File: src/rtl/fetch_stage_pkg.sv
`default_nettype none
// ============================================================================
// fetch_stage_pkg : shared widths, FSM encodings, reset constants, IF/ID word
// Rev 1.0
// ============================================================================
package fetch_stage_pkg;

  localparam int XLEN = 32;

  localparam logic [1:0] ST_FETCH = 2'd0;
  localparam logic [1:0] ST_DRAIN = 2'd1;
  localparam logic [1:0] ST_HALT  = 2'd2;

  localparam logic [XLEN-1:0] DEFAULT_RESET_PC  = 32'h0000_0000;
  localparam logic [XLEN-1:0] DEFAULT_NOP_INSTR = 32'h0000_0013;

  typedef struct packed {
    logic [XLEN-1:0] instr;
    logic [XLEN-1:0] pc;
  } fetch_word_t;

  function automatic logic [XLEN-1:0] align_pc(input logic [XLEN-1:0] a);
    return {a[XLEN-1:2], 2'b00};
  endfunction

endpackage
`default_nettype wire

File: src/rtl/fetch_stage_if.sv
`default_nettype none
// ============================================================================
// fetch_stage_if : instruction-memory request/ack bus (master = fetch stage)
// Rev 1.0
// ============================================================================
interface fetch_stage_if;

  logic                              req;
  logic [fetch_stage_pkg::XLEN-1:0]  addr;
  logic                              ack;
  logic [fetch_stage_pkg::XLEN-1:0]  rdata;

  modport master (output req, output addr, input ack, input rdata);
  modport slave  (input req, input addr, output ack, output rdata);

endinterface
`default_nettype wire

File: src/rtl/fetch_hold_buf.sv
`default_nettype none
// ============================================================================
// fetch_hold_buf : one-entry {valid,instr,pc} buffer for words returned under stall
// Rev 1.0
// ============================================================================
module fetch_hold_buf
  import fetch_stage_pkg::*;
(
  input  logic        clk,
  input  logic        rst,
  input  logic        load,
  input  logic        consume,
  input  logic        clear,
  input  fetch_word_t load_word,
  output logic        valid,
  output fetch_word_t word
);

  // load wins over consume so a word can pass through while the old one drains
  always_ff @(posedge clk or posedge rst) begin
    if (rst) begin
      valid <= 1'b0;
      word  <= '0;
    end else if (clear) begin
      valid <= 1'b0;
    end else if (load) begin
      valid <= 1'b1;
      word  <= load_word;
    end else if (consume) begin
      valid <= 1'b0;
    end
  end

endmodule
`default_nettype wire

File: src/rtl/fetch_stage.sv
`default_nettype none
// ============================================================================
// fetch_stage : PC/FSM, imem request, IF/ID register; FETCH_STATS_EN adds counters
// Rev 1.0
// ============================================================================
module fetch_stage
  import fetch_stage_pkg::*;
#(
  parameter logic [XLEN-1:0] RESET_PC  = DEFAULT_RESET_PC,
  parameter logic [XLEN-1:0] NOP_INSTR = DEFAULT_NOP_INSTR
)
(
  input  logic             clk,
  input  logic             rst,
  fetch_stage_if.master    imem,
  input  logic             stall_i,
  input  logic             redirect_i,
  input  logic [XLEN-1:0]  redirect_pc,
  input  logic             hlt_i,
  output logic [XLEN-1:0]  instr_o,
  output logic [XLEN-1:0]  pc_o,
  output logic             bubble_o,
`ifdef FETCH_STATS_EN
  output logic [31:0]      stat_fetched,
  output logic [31:0]      stat_bubbles,
`endif
  output logic             halted_o
);

  logic [1:0]      state;
  logic [XLEN-1:0] pc;
  logic [XLEN-1:0] drain_addr;
  logic [XLEN-1:0] ifid_instr;
  logic            outstanding;
  logic            halt_pend;

  logic            req;
  logic            ack_now;
  logic            take_halt;
  logic            active;
  logic            ifid_load;
  logic            hold_load;
  logic            hold_consume;
  logic            hold_clear;
  logic            hold_valid;
  fetch_word_t     hold_word;
  fetch_word_t     ack_word;
  fetch_word_t     ifid_word;

  // an issued request is never withdrawn; only reset can drop it
  assign req       = !rst && (outstanding ||
                              (state == ST_FETCH && !stall_i && !halt_pend));
  assign ack_now   = req && imem.ack;
  assign imem.req  = req;
  assign imem.addr = (state == ST_DRAIN) ? drain_addr : pc;

  assign take_halt = (state == ST_FETCH) && !halt_pend && hlt_i && !bubble_o && !redirect_i;
  assign active    = (state == ST_FETCH) && !redirect_i && !halt_pend && !take_halt;

  assign ack_word     = '{instr: imem.rdata, pc: pc};
  assign hold_load    = active && ack_now && (stall_i || hold_valid);
  assign hold_consume = active && !stall_i && hold_valid;
  assign hold_clear   = redirect_i || take_halt;
  assign ifid_load    = active && !stall_i && (hold_valid || ack_now);
  assign ifid_word    = hold_valid ? hold_word : ack_word;

  fetch_hold_buf u_hold (
    .clk       (clk),
    .rst       (rst),
    .load      (hold_load),
    .consume   (hold_consume),
    .clear     (hold_clear),
    .load_word (ack_word),
    .valid     (hold_valid),
    .word      (hold_word)
  );

  always_ff @(posedge clk or posedge rst) begin
    if (rst) begin
      state       <= ST_FETCH;
      pc          <= RESET_PC;
      drain_addr  <= '0;
      outstanding <= 1'b0;
      halt_pend   <= 1'b0;
      ifid_instr  <= NOP_INSTR;
      pc_o        <= '0;
      bubble_o    <= 1'b1;
    end else begin
      outstanding <= req && !imem.ack;
      case (state)
        ST_FETCH: begin
          if (redirect_i) begin
            pc        <= align_pc(redirect_pc);
            bubble_o  <= 1'b1;
            halt_pend <= 1'b0;
            if (req && !imem.ack) begin
              state      <= ST_DRAIN;
              drain_addr <= pc;
            end
          end else if (halt_pend) begin
            if (ack_now) state <= ST_HALT;
          end else if (take_halt) begin
            bubble_o <= 1'b1;
            if (req && !imem.ack) halt_pend <= 1'b1;
            else                  state     <= ST_HALT;
          end else begin
            if (ack_now) pc <= pc + 32'd4;
            if (ifid_load) begin
              ifid_instr <= ifid_word.instr;
              pc_o       <= ifid_word.pc;
              bubble_o   <= 1'b0;
            end else if (!stall_i) begin
              bubble_o <= 1'b1;
            end
          end
        end
        ST_DRAIN: begin
          // pc already holds the redirect target; a newer redirect replaces it
          bubble_o <= 1'b1;
          if (redirect_i) pc <= align_pc(redirect_pc);
          if (imem.ack)   state <= ST_FETCH;
        end
        default: begin
          state    <= ST_HALT;
          bubble_o <= 1'b1;
        end
      endcase
    end
  end

  assign instr_o  = bubble_o ? NOP_INSTR : ifid_instr;
  assign halted_o = (state == ST_HALT);

`ifdef FETCH_STATS_EN
  always_ff @(posedge clk or posedge rst) begin
    if (rst) begin
      stat_fetched <= '0;
      stat_bubbles <= '0;
    end else begin
      if (ifid_load)                      stat_fetched <= stat_fetched + 32'd1;
      if (bubble_o && state != ST_HALT)   stat_bubbles <= stat_bubbles + 32'd1;
    end
  end
`endif

endmodule
`default_nettype wire

File: src/flat_wrapper.sv
// flat-port wrapper written by rule: the top's interface ports become plain ports
module fetch_stage_flat import fetch_stage_pkg::*;
#(
  parameter logic [XLEN-1:0] RESET_PC  = DEFAULT_RESET_PC,
  parameter logic [XLEN-1:0] NOP_INSTR = DEFAULT_NOP_INSTR
)
  (clk, rst, stall_i, redirect_i, redirect_pc, hlt_i, instr_o, pc_o, bubble_o, halted_o, imem_req, imem_addr, imem_ack, imem_rdata);
  fetch_stage_if imem_i ();
  input  logic clk;
  input  logic rst;
  input  logic stall_i;
  input  logic redirect_i;
  input  logic [XLEN-1:0] redirect_pc;
  input  logic hlt_i;
  output logic [XLEN-1:0] instr_o;
  output logic [XLEN-1:0] pc_o;
  output logic bubble_o;
  output logic halted_o;
  output wire logic [$bits(imem_i.req)-1:0] imem_req;
  output wire logic [$bits(imem_i.addr)-1:0] imem_addr;
  input wire logic [$bits(imem_i.ack)-1:0] imem_ack;
  input wire logic [$bits(imem_i.rdata)-1:0] imem_rdata;
  assign imem_req = imem_i.req;
  assign imem_addr = imem_i.addr;
  assign imem_i.ack = imem_ack;
  assign imem_i.rdata = imem_rdata;
  fetch_stage #(.RESET_PC(RESET_PC), .NOP_INSTR(NOP_INSTR)) u_core (.clk(clk), .rst(rst), .imem(imem_i), .stall_i(stall_i), .redirect_i(redirect_i), .redirect_pc(redirect_pc), .hlt_i(hlt_i), .instr_o(instr_o), .pc_o(pc_o), .bubble_o(bubble_o), .halted_o(halted_o));
endmodule
File: config.mk
export PLATFORM = ihp-sg13g2
export DESIGN_NAME = fetch_stage_flat
export DESIGN_NICKNAME = d
export VERILOG_FILES = /design/src/rtl/fetch_stage_pkg.sv /design/src/rtl/fetch_stage_if.sv /design/src/rtl/fetch_hold_buf.sv /design/src/rtl/fetch_stage.sv /design/src/flat_wrapper.sv
export SDC_FILE = /design/constraint.sdc
export NUM_CORES = 1
export LEC_CHECK = 0
export CAP_MARGIN = 10
export CORE_AREA = 20 20 231 234
export CTS_CLUSTER_DIAMETER = 60
export DETAILED_ROUTE_END_ITERATION = 8
export DIE_AREA = 0 0 251 254
export DONT_BUFFER_PORTS = 1
export PLACE_DENSITY = 0.64
export REMOVE_ABC_BUFFERS = 1
export SYNTH_ARGS = -nofsm -noshare
export SYNTH_HDL_FRONTEND = slang
export SYNTH_HIERARCHICAL = 1
export SYNTH_SLANG_ARGS = --single-unit
File: constraint.sdc
create_clock -name clk -period 8.4 [get_ports clk]
set_clock_uncertainty 0.05 [all_clocks]
set_input_delay 2.52 -clock clk [delete_from_list [all_inputs] [get_ports clk]]
set_output_delay 2.52 -clock clk [all_outputs]
set_load 0.03 [all_outputs]
==> results of run 1 <==
==> routing by layer <==
layer   wire, um  vias up  share of wire, %
Metal1         -     3611                 -
Metal2     17600     3186                50
Metal3     17200      103                48
Metal4       690        2               1.9
Metal5         7        -             0.020
==> placed cells by master, fill, tap and decap left out, drive strengths merged, types with 5 or more instances in the layout <==
| cell | synthesis | final |
|---|---|---|
| a22oi | 15 | 15 |
| o21ai | 124 | 124 |
| buf | 84 | 167 |
| or4 | 5 | 5 |
| a21oi | 86 | 86 |
| nor2b | 51 | 51 |
| nor4 | 12 | 12 |
| nand2b | 9 | 9 |
| inv | 24 | 26 |
| nor2 | 31 | 31 |
| nand4 | 13 | 13 |
| dfrbpq | 194 | 194 |
| nor3 | 11 | 11 |
| and2 | 36 | 36 |
| nand2 | 91 | 91 |
| mux2 | 115 | 115 |
| nand3 | 23 | 23 |
| and4 | 5 | 5 |
==> Yosys cell counts, drive strengths merged <==
library cell | count | area share (%)
and2 | 36 | 1.9
a22oi | 15 | 0.92
dfrbpq | 194 | 54
or2 | 4 | 0.21
nand2 | 91 | 3.8
and4 | 5 | 0.41
and3 | 4 | 0.29
a21o | 4 | 0.29
nand4 | 13 | 0.80
buf | 84 | 6.3
mux2 | 115 | 12
inv | 24 | 0.74
nor2b | 51 | 2.6
nand3 | 23 | 1.2
nor3 | 11 | 0.57
or3 | 1 | 0.072
a221oi | 1 | 0.082
nand2b | 9 | 0.46
nor4 | 12 | 0.93
tielo | 1 | 0.041
o21ai | 124 | 6.4
or4 | 5 | 0.41
nor2 | 31 | 1.3
a21oi | 86 | 4.4
==> power by group through the flow <==
stage | clock (uW) | combinational (uW) | sequential, uW
floorplan | 0 | 198 | 1480
global placement | 0 | 265 | 1490
detailed placement | 0 | 268 | 1490
CTS | 859 | 271 | 1480
global route | 899 | 298 | 1490
finish | 852 | 267 | 1480
==> cell families (layout without fill, tap and decap cells) <==
| family | count (synthesis) | after routing |
|---|---|---|
| other cells | 1 | 4 |
| mux | 115 | 115 |
| buf+inv | 108 | 193 |
| simple gates | 296 | 296 |
| compound gates | 230 | 230 |
| flops | 194 | 194 |
==> final timing paths <==
kind / cells past startpoint / slack (ns) / startpoint / to
max: 3 / 2.87 / stall_i / imem_req
min: 2 / 0.23 / u_core/ifid_instr[31] / u_core/ifid_instr[31]
max reg2reg: 9 / 6.11 / u_core/state[1] / u_core/u_hold/word[32]
min reg2reg: 2 / 0.23 / u_core/ifid_instr[31] / u_core/ifid_instr[31]
max in group asynchronous: 6 / 4.77 / rst / u_core/drain_addr[24]
min in group asynchronous: 1 / 2.33 / rst / u_core/halt_pend
==> per-stage QoR <==
step           utilization (%)  area, um2
6_report                  43.1      18900
5_1_grt                   43.1      18900
3_3_place_gp              39.6      17400
4_1_cts                   43.1      18900
3_5_place_dp              39.6      17400
2_1_floorplan                -      16500
==> registers in the layout (all words and copies together), names as in the netlist <==
name                 count
u_core/state             2
u_core/halt_pend         1
u_core/drain_addr       30
u_core/bubble_o          1
u_core/outstanding       1
u_core/u_hold/word      64
u_core/u_hold/valid      1
u_core/pc_o             32
u_core/ifid_instr       32
u_core/pc               30
==> final cells by class <==
type                    instances  area [um2]  share of cell area (%)
flip-flops and latches        194        9500                    50.3
multi-input cells             641        6840                    36.3
clock buffers                  49        1500                    7.97
repair buffers                118         856                    4.54
inverters                      24         131                   0.692
tie cells                       4        29.0                   0.154
clock inverters                 2        10.9                  0.0577
==> critical path, cell delays in order <==
cell and delay, ns:
nor4_1 0.11, o21ai_1 0.15, inv_1 0.17
==> metrics, run 1 <==
status=complete, but fails checks; failing checks=max-fanout violations; Filler Cell Count=2,597; CTS resizes=0; worst skew pair latency=0.37 ns; Post-Layout Cell Count=1,032; GP Congestion=0.515; Final ANT Viol Nets=0; hold_buf cts=0; initial antenna violation count=0; Via density=6.69; final worst slack=2.87 ns; Static Leak=1.67 uW; post-synthesis compound-gate area fraction=12.1%; DR pass1 iterations=5; htree depth=5; grt Metal3 use=12.8%; switching part of the total=21.1%; crit end category=output pin; relative max-transition margin=80.0%; final net count=1,102; TritonCTS buffer count=49; Most Crowded Layer GR=Metal2; Simple-Gate Fraction of Synth Area=14.9%; P per Cell Area=137 mW/mm2; fin crit share=65.8%; clock share of power=32.8%; Initial DRC Count=364; dpl cells=981; Antenna Cells=0; internal power=2050 uW; core area=0.0438 mm2; register area share after synthesis=54.0%; IO Port Bufs=0; Metal2 Usage GRT=16.7%; TritonCTS clock tree=built; clk slew on worst S/H paths=0.03 ns; WP data required=5.83 ns; postcts setup bufs=0; total die area=0.0638 mm2; CTS Root Cell=buf_8; RSZ-0062 raised after global routing=no; Worst-Margin Slew=0.501 ns; yosys warns=5; Synth Instances=944; WL/cell=34.4 um; crit path kind=primary input to output pin; routed vias=6,902; Tapcells=0; Final Max Slew Viols=0; Post-route DRC=0; share of layout cells above drive strength 1=5.33%; clk buf depth=3; Synth Register Bits=194; Final Power=2600 uW; setup TNS=0 ns; total track usage=7.33%; vias in the first global route=7,100; mux cell area share after synthesis=11.9%; Netlist cell types=32; Sink Count=194; Post-Syn Area=0.0176 mm2; DIE HEIGHT=254 um; Final Critical Period=5.53 ns; Crit path arrival time=2.96 ns; Area Overhead vs Synth=7.27%; largest net degree at the start of global routing=17; final setup violation count=0; Reg power frac=56.9%; Final Hold Viols=0; Hold WS=0.230 ns; Die W=251 um; Comb pwr share=10.3%; pre-CTS setup slack=2.88 ns; main combinational cell family by area after synthesis=simple AND/OR/NAND/NOR gates; CP Launch Type=primary input; post-DP HPWL=27,700 um; MaxCap Viol Count=0; aggregate global routing overflow=0; switching power=548 uW; Mapped Avg Cell Area=18.6 um2; first-pass GRT wire length=52,900 um; largest fanout on the critical path=6; max-fanout violation count=1; final WL=35,500 um; IO Count=169; Metal4 Use GR=0.189%; Initial Util=40.2%; Hold WC Path Type=flip-flop to flip-flop; XOR/XNOR Fraction of Synth Area=0%; Rows=55; fmax=0.181 GHz; Max IR drop VDD=2260 uV
Note: power is estimated with default switching activity, not from simulation.
==> run 2, diff against run 1 <==
==> constraint.sdc (replaced) <==
create_clock -name clk -period 5.3 [get_ports clk]
set_clock_uncertainty 0.05 [all_clocks]
set_input_delay 1.59 -clock clk [delete_from_list [all_inputs] [get_ports clk]]
set_output_delay 1.59 -clock clk [all_outputs]
set_load 0.03 [all_outputs]
==> metrics, run 2 (synthesis gave the netlist of run 1 again) <==
WP data required=3.66 ns; worst skew pair latency=0.37 ns; failing checks=max-fanout violations; RSZ-0062 raised after global routing=no; share of layout cells above drive strength 1=5.41%; Tapcells=0; final worst slack=1.56 ns; setup TNS=0 ns; Initial Util=40.2%; clk slew on worst S/H paths=0.03 ns; WL/cell=34.0 um; CTS Root Cell=buf_8; WL Metal3=17,000 um; Sink Count=194; sequential cell area=0.00950 mm2; initial antenna violation count=0; Via density=6.68; Hold Path End=u_core/ifid_instr[26]; Comb pwr share=10.3%; fin crit share=70.5%; CP Launch Type=primary input; r2r setup slk=3.04 ns; total track usage=7.25%; aggregate global routing overflow=0; Initial DRC Count=433; Final Max Slew Viols=0; total die area=0.0638 mm2; switching part of the total=20.9%; Metal4 wire length=907 um; final setup violation count=0; min-delay src=u_core/ifid_instr[26]; largest net degree at the start of global routing=17; crit end category=output pin; final WL=35,200 um; Filler Cell Count=2,583; switching power=856 uW; postcts setup bufs=0; clk buf depth=3; Die W=251 um; P per Cell Area=217 mW/mm2; Antenna Cells=0; IO Port Bufs=0; hold path depth=2; TritonCTS clock tree=built; Hold WC Path Type=flip-flop to flip-flop; final net count=1,105; first-pass GRT wire length=52,400 um; Final Hold Viols=0; Area Overhead vs Synth=7.40%; clock share of power=32.6%; htree depth=5; Crit path arrival time=2.10 ns; Post-Layout Cell Count=1,035; Max IR drop VDD=2920 uV; worst reg2reg startpoint=u_core/state[1]; dpl cells=984; hold_buf cts=0; status=complete, but fails checks; MaxCap Viol Count=0; Crit Reg-Reg Endpoint=u_core/u_hold/word[42]; DR pass1 iterations=4; largest fanout on the critical path=8; Static Leak=1.67 uW; Final ANT Viol Nets=0; routed vias=6,916; multi-input logic area=0.00684 mm2; commonest non-fill, non-tap cell in the layout=dfrbpq_1; relative max-transition margin=81.2%; DIE HEIGHT=254 um; final core area utilization=43.1%; top flop regs=u_core/u_hold/word (64), u_core/ifid_instr (32), u_core/pc_o (32); register bank with the most flops=u_core/u_hold/word; fmax=0.268 GHz; pre-CTS setup slack=1.59 ns; Worst Reg-to-Reg Cells=9; Post-route DRC=0; post-DP HPWL=27,600 um; vias in the first global route=7,084; Largest register FFs=64; core area=0.0438 mm2; Final Critical Period=3.74 ns; Reg power frac=57.1%; Metal2 WL=17,300 um; CTS resizes=0; Rows=55; max-fanout violation count=1; GP Congestion=0.514; crit path kind=primary input to output pin; Final Power=4100 uW; IO Count=169; Worst-Margin Slew=0.472 ns; most frequent cells in the layout=dfrbpq_1, o21ai_1, buf_1; internal power=3240 uW; TritonCTS buffer count=49
-- run 2: worst max path at each step --
stage               slack [ns]       end     from
global placement          1.61  imem_req      rst
floorplan                -0.37  imem_req      rst
CTS                       1.59  imem_req      rst
global route              1.51  imem_req  stall_i
finish                    1.56  imem_req      rst
detailed placement        1.59  imem_req      rst
-- run 2: routing by layer --
layer / part of all wire [%] / GRT usage (%)
Metal5: 0.062 / 0
Metal4: 2.6 / 0.337
Metal3: 48 / 12.6
Metal2: 49 / 16.5
-- run 2: layout make-up --
type / instances / share of cell area (%)
clock buffer: 49 / 7.96
sequential: 194 / 50.3
multi-input combinational: 641 / 36.2
clock inverter: 2 / 0.0576
tie: 4 / 0.154
timing repair buffer: 121 / 4.66
inverter: 24 / 0.691
-- run 2: metrics by stage --
step	hold slack (ns)	area, um2
after detailed placement	0.225	17400
after global placement	0.222	17400
after floorplan	0.212	16500
after CTS	0.232	18900
final	0.229	18900
after global routing	0.241	18900
-- run 2: critical path, stage by stage --
cell and delay (ns):
inv_1 0.14, o21ai_1 0.18, inv_1 0.19
-- run 2: power groups by stage --
stage	combinational (uW)	sequential, uW	clock, uW
4_1_cts	429	2350	1350
6_report	421	2340	1340
2_1_floorplan	314	2340	0
5_1_grt	472	2360	1420
3_5_place_dp	425	2360	0
3_3_place_gp	421	2360	0
==> run 3, diff against run 2 <==
==> constraint.sdc (replaced) <==
create_clock -name clk -period 3.9 [get_ports clk]
set_clock_uncertainty 0.05 [all_clocks]
set_input_delay 1.17 -clock clk [delete_from_list [all_inputs] [get_ports clk]]
set_output_delay 1.17 -clock clk [all_outputs]
set_load 0.03 [all_outputs]
==> metrics, run 3 (synthesis gave the netlist of run 1 again) <==
total die area=0.0638 mm2; GP Congestion=0.516; Initial Util=40.2%; Reg power frac=57.0%; sequential cell area=0.00950 mm2; dpl cells=991; CP peak stage delay=0.39 ns; clk buf depth=3; Sink Count=194; commonest non-fill, non-tap cell in the layout=dfrbpq_1; IO Count=169; most frequent cells in the layout=dfrbpq_1, buf_1, o21ai_1; status=complete, but fails checks; critical path's slowest cell=nor2b_1; WP data required=2.68 ns; Metal4 wire length=589 um; Antenna Cells=0; top flop regs=u_core/u_hold/word (64), u_core/ifid_instr (32), u_core/pc_o (32); postcts setup bufs=0; CP Depth=4; WL Metal3=17,200 um; hold_buf cts=0; internal power=4410 uW; Area Overhead vs Synth=7.71%; Post-Layout Cell Count=1,042; hold path depth=2; crit path kind=flip-flop to output pin; clock share of power=32.8%; CP Launch Type=flip-flop; pre-CTS setup slack=1.02 ns; Initial DRC Count=421; WL/cell=34.3 um; MaxCap Viol Count=0; DIE HEIGHT=254 um; RSZ-0062 raised after global routing=no; Cell Chain, Critical Path=nor2b_1 > buf_2 > buf_1 > mux2_1; htree depth=5; worst skew pair latency=0.37 ns; aggregate global routing overflow=0; CTS Root Cell=buf_8; final worst slack=0.870 ns; Crit path arrival time=1.81 ns; Max IR drop VDD=3130 uV; largest net degree at the start of global routing=17; Final Max Slew Viols=0; relative max-transition margin=72.1%; Filler Cell Count=2,595; Static Leak=1.66 uW; Comb pwr share=10.2%; Hold WC Path Type=flip-flop to flip-flop; Tapcells=0; final setup violation count=0; register bank with the most flops=u_core/u_hold/word; share of layout cells above drive strength 1=5.57%; P per Cell Area=295 mW/mm2; Via density=6.66; post-DP HPWL=28,100 um; largest fanout on the critical path=8; Largest register FFs=64; switching power=1180 uW; TritonCTS clock tree=built; Final ANT Viol Nets=0; final WL=35,800 um; final net count=1,112; TritonCTS buffer count=49; routed vias=6,937; setup TNS=0 ns; core area=0.0438 mm2; vias in the first global route=7,078; Worst Path Buf+Inv=2; Metal2 WL=18,000 um; Die W=251 um; Largest delay share family, worst path=buffers and inverters; max-fanout violation count=1; first-pass GRT wire length=53,300 um; Worst-Margin Slew=0.700 ns; fin crit share=77.7%; DR pass1 iterations=5; crit end category=output pin; failing checks=max-fanout violations; multi-input logic area=0.00684 mm2; clk slew on worst S/H paths=0.03 ns; switching part of the total=21.1%; IO Port Bufs=0; initial antenna violation count=0; CTS resizes=0; Hold WS=0.227 ns; Post-route DRC=0; Rows=55; Final Hold Viols=0; fmax=0.330 GHz; total track usage=7.37%; Final Critical Period=3.03 ns; Worst Reg-to-Reg Cells=8
-- run 3: changes by cell type in the layout (fill, tap and decap cells not counted), sizes merged --
| cell | change |
|---|---|
| buf | +7 |
-- run 3: area by class of cell --
type	instances	area share, %
Tie cell	4	0.153
Timing Repair Buffer	128	4.93
Inverter	24	0.689
Clock buffer	49	7.93
Multi-Input combinational cell	641	36.1
Sequential cell	194	50.1
Clock inverter	2	0.0574
-- run 3: power groups by stage --
stage                     Sequential (uW)  Combinational, uW  Clock (uW)
after global routing                 3210                640        1930
after global placement               3210                573           0
after floorplan                      3180                426           0
final                                3180                572        1830
after CTS                            3190                584        1850
after detailed placement             3210                580           0
-- run 3: path summary, 6_finish.rpt --
kind,from,to,slack (ns)
min in group asynchronous,rst,u_core/halt_pend,0.99
setup reg to reg,u_core/state[0],u_core/pc[30],1.73
hold reg to reg,u_core/ifid_instr[15],u_core/ifid_instr[15],0.23
max in group asynchronous,rst,u_core/pc_o[23],1.76
hold / removal,u_core/ifid_instr[15],u_core/ifid_instr[15],0.23
setup / recovery,u_core/state[0],imem_addr[28],0.87
-- run 3: layer usage --
layer / vias to the layer above / global-route usage, % / share of wire (%)
Metal2: 3190 / 17.1 / 50
Metal5: - / 0 / 0.13
Metal3: 115 / 12.7 / 48
Metal4: 7 / 0 / 1.6
Metal1: 3625 / - / -
-- run 3: tightest hold or removal path, stage by stage, from the launching register on --
cell and delay, ns:
dfrbpq_1 0.17, nand2_1 0.03, o21ai_1 0.04
-- run 3: metrics by stage --
| step | instance area [um2] | total power (uW) | util (%) |
|---|---|---|---|
| detailed placement | 17400 | 3790 | 39.8 |
| finish | 19000 | 5590 | 43.3 |
| floorplan | 16500 | 3600 | - |
| CTS | 19000 | 5630 | 43.3 |
| global route | 19000 | 5780 | 43.3 |
| global placement | 17400 | 3780 | 39.8 |
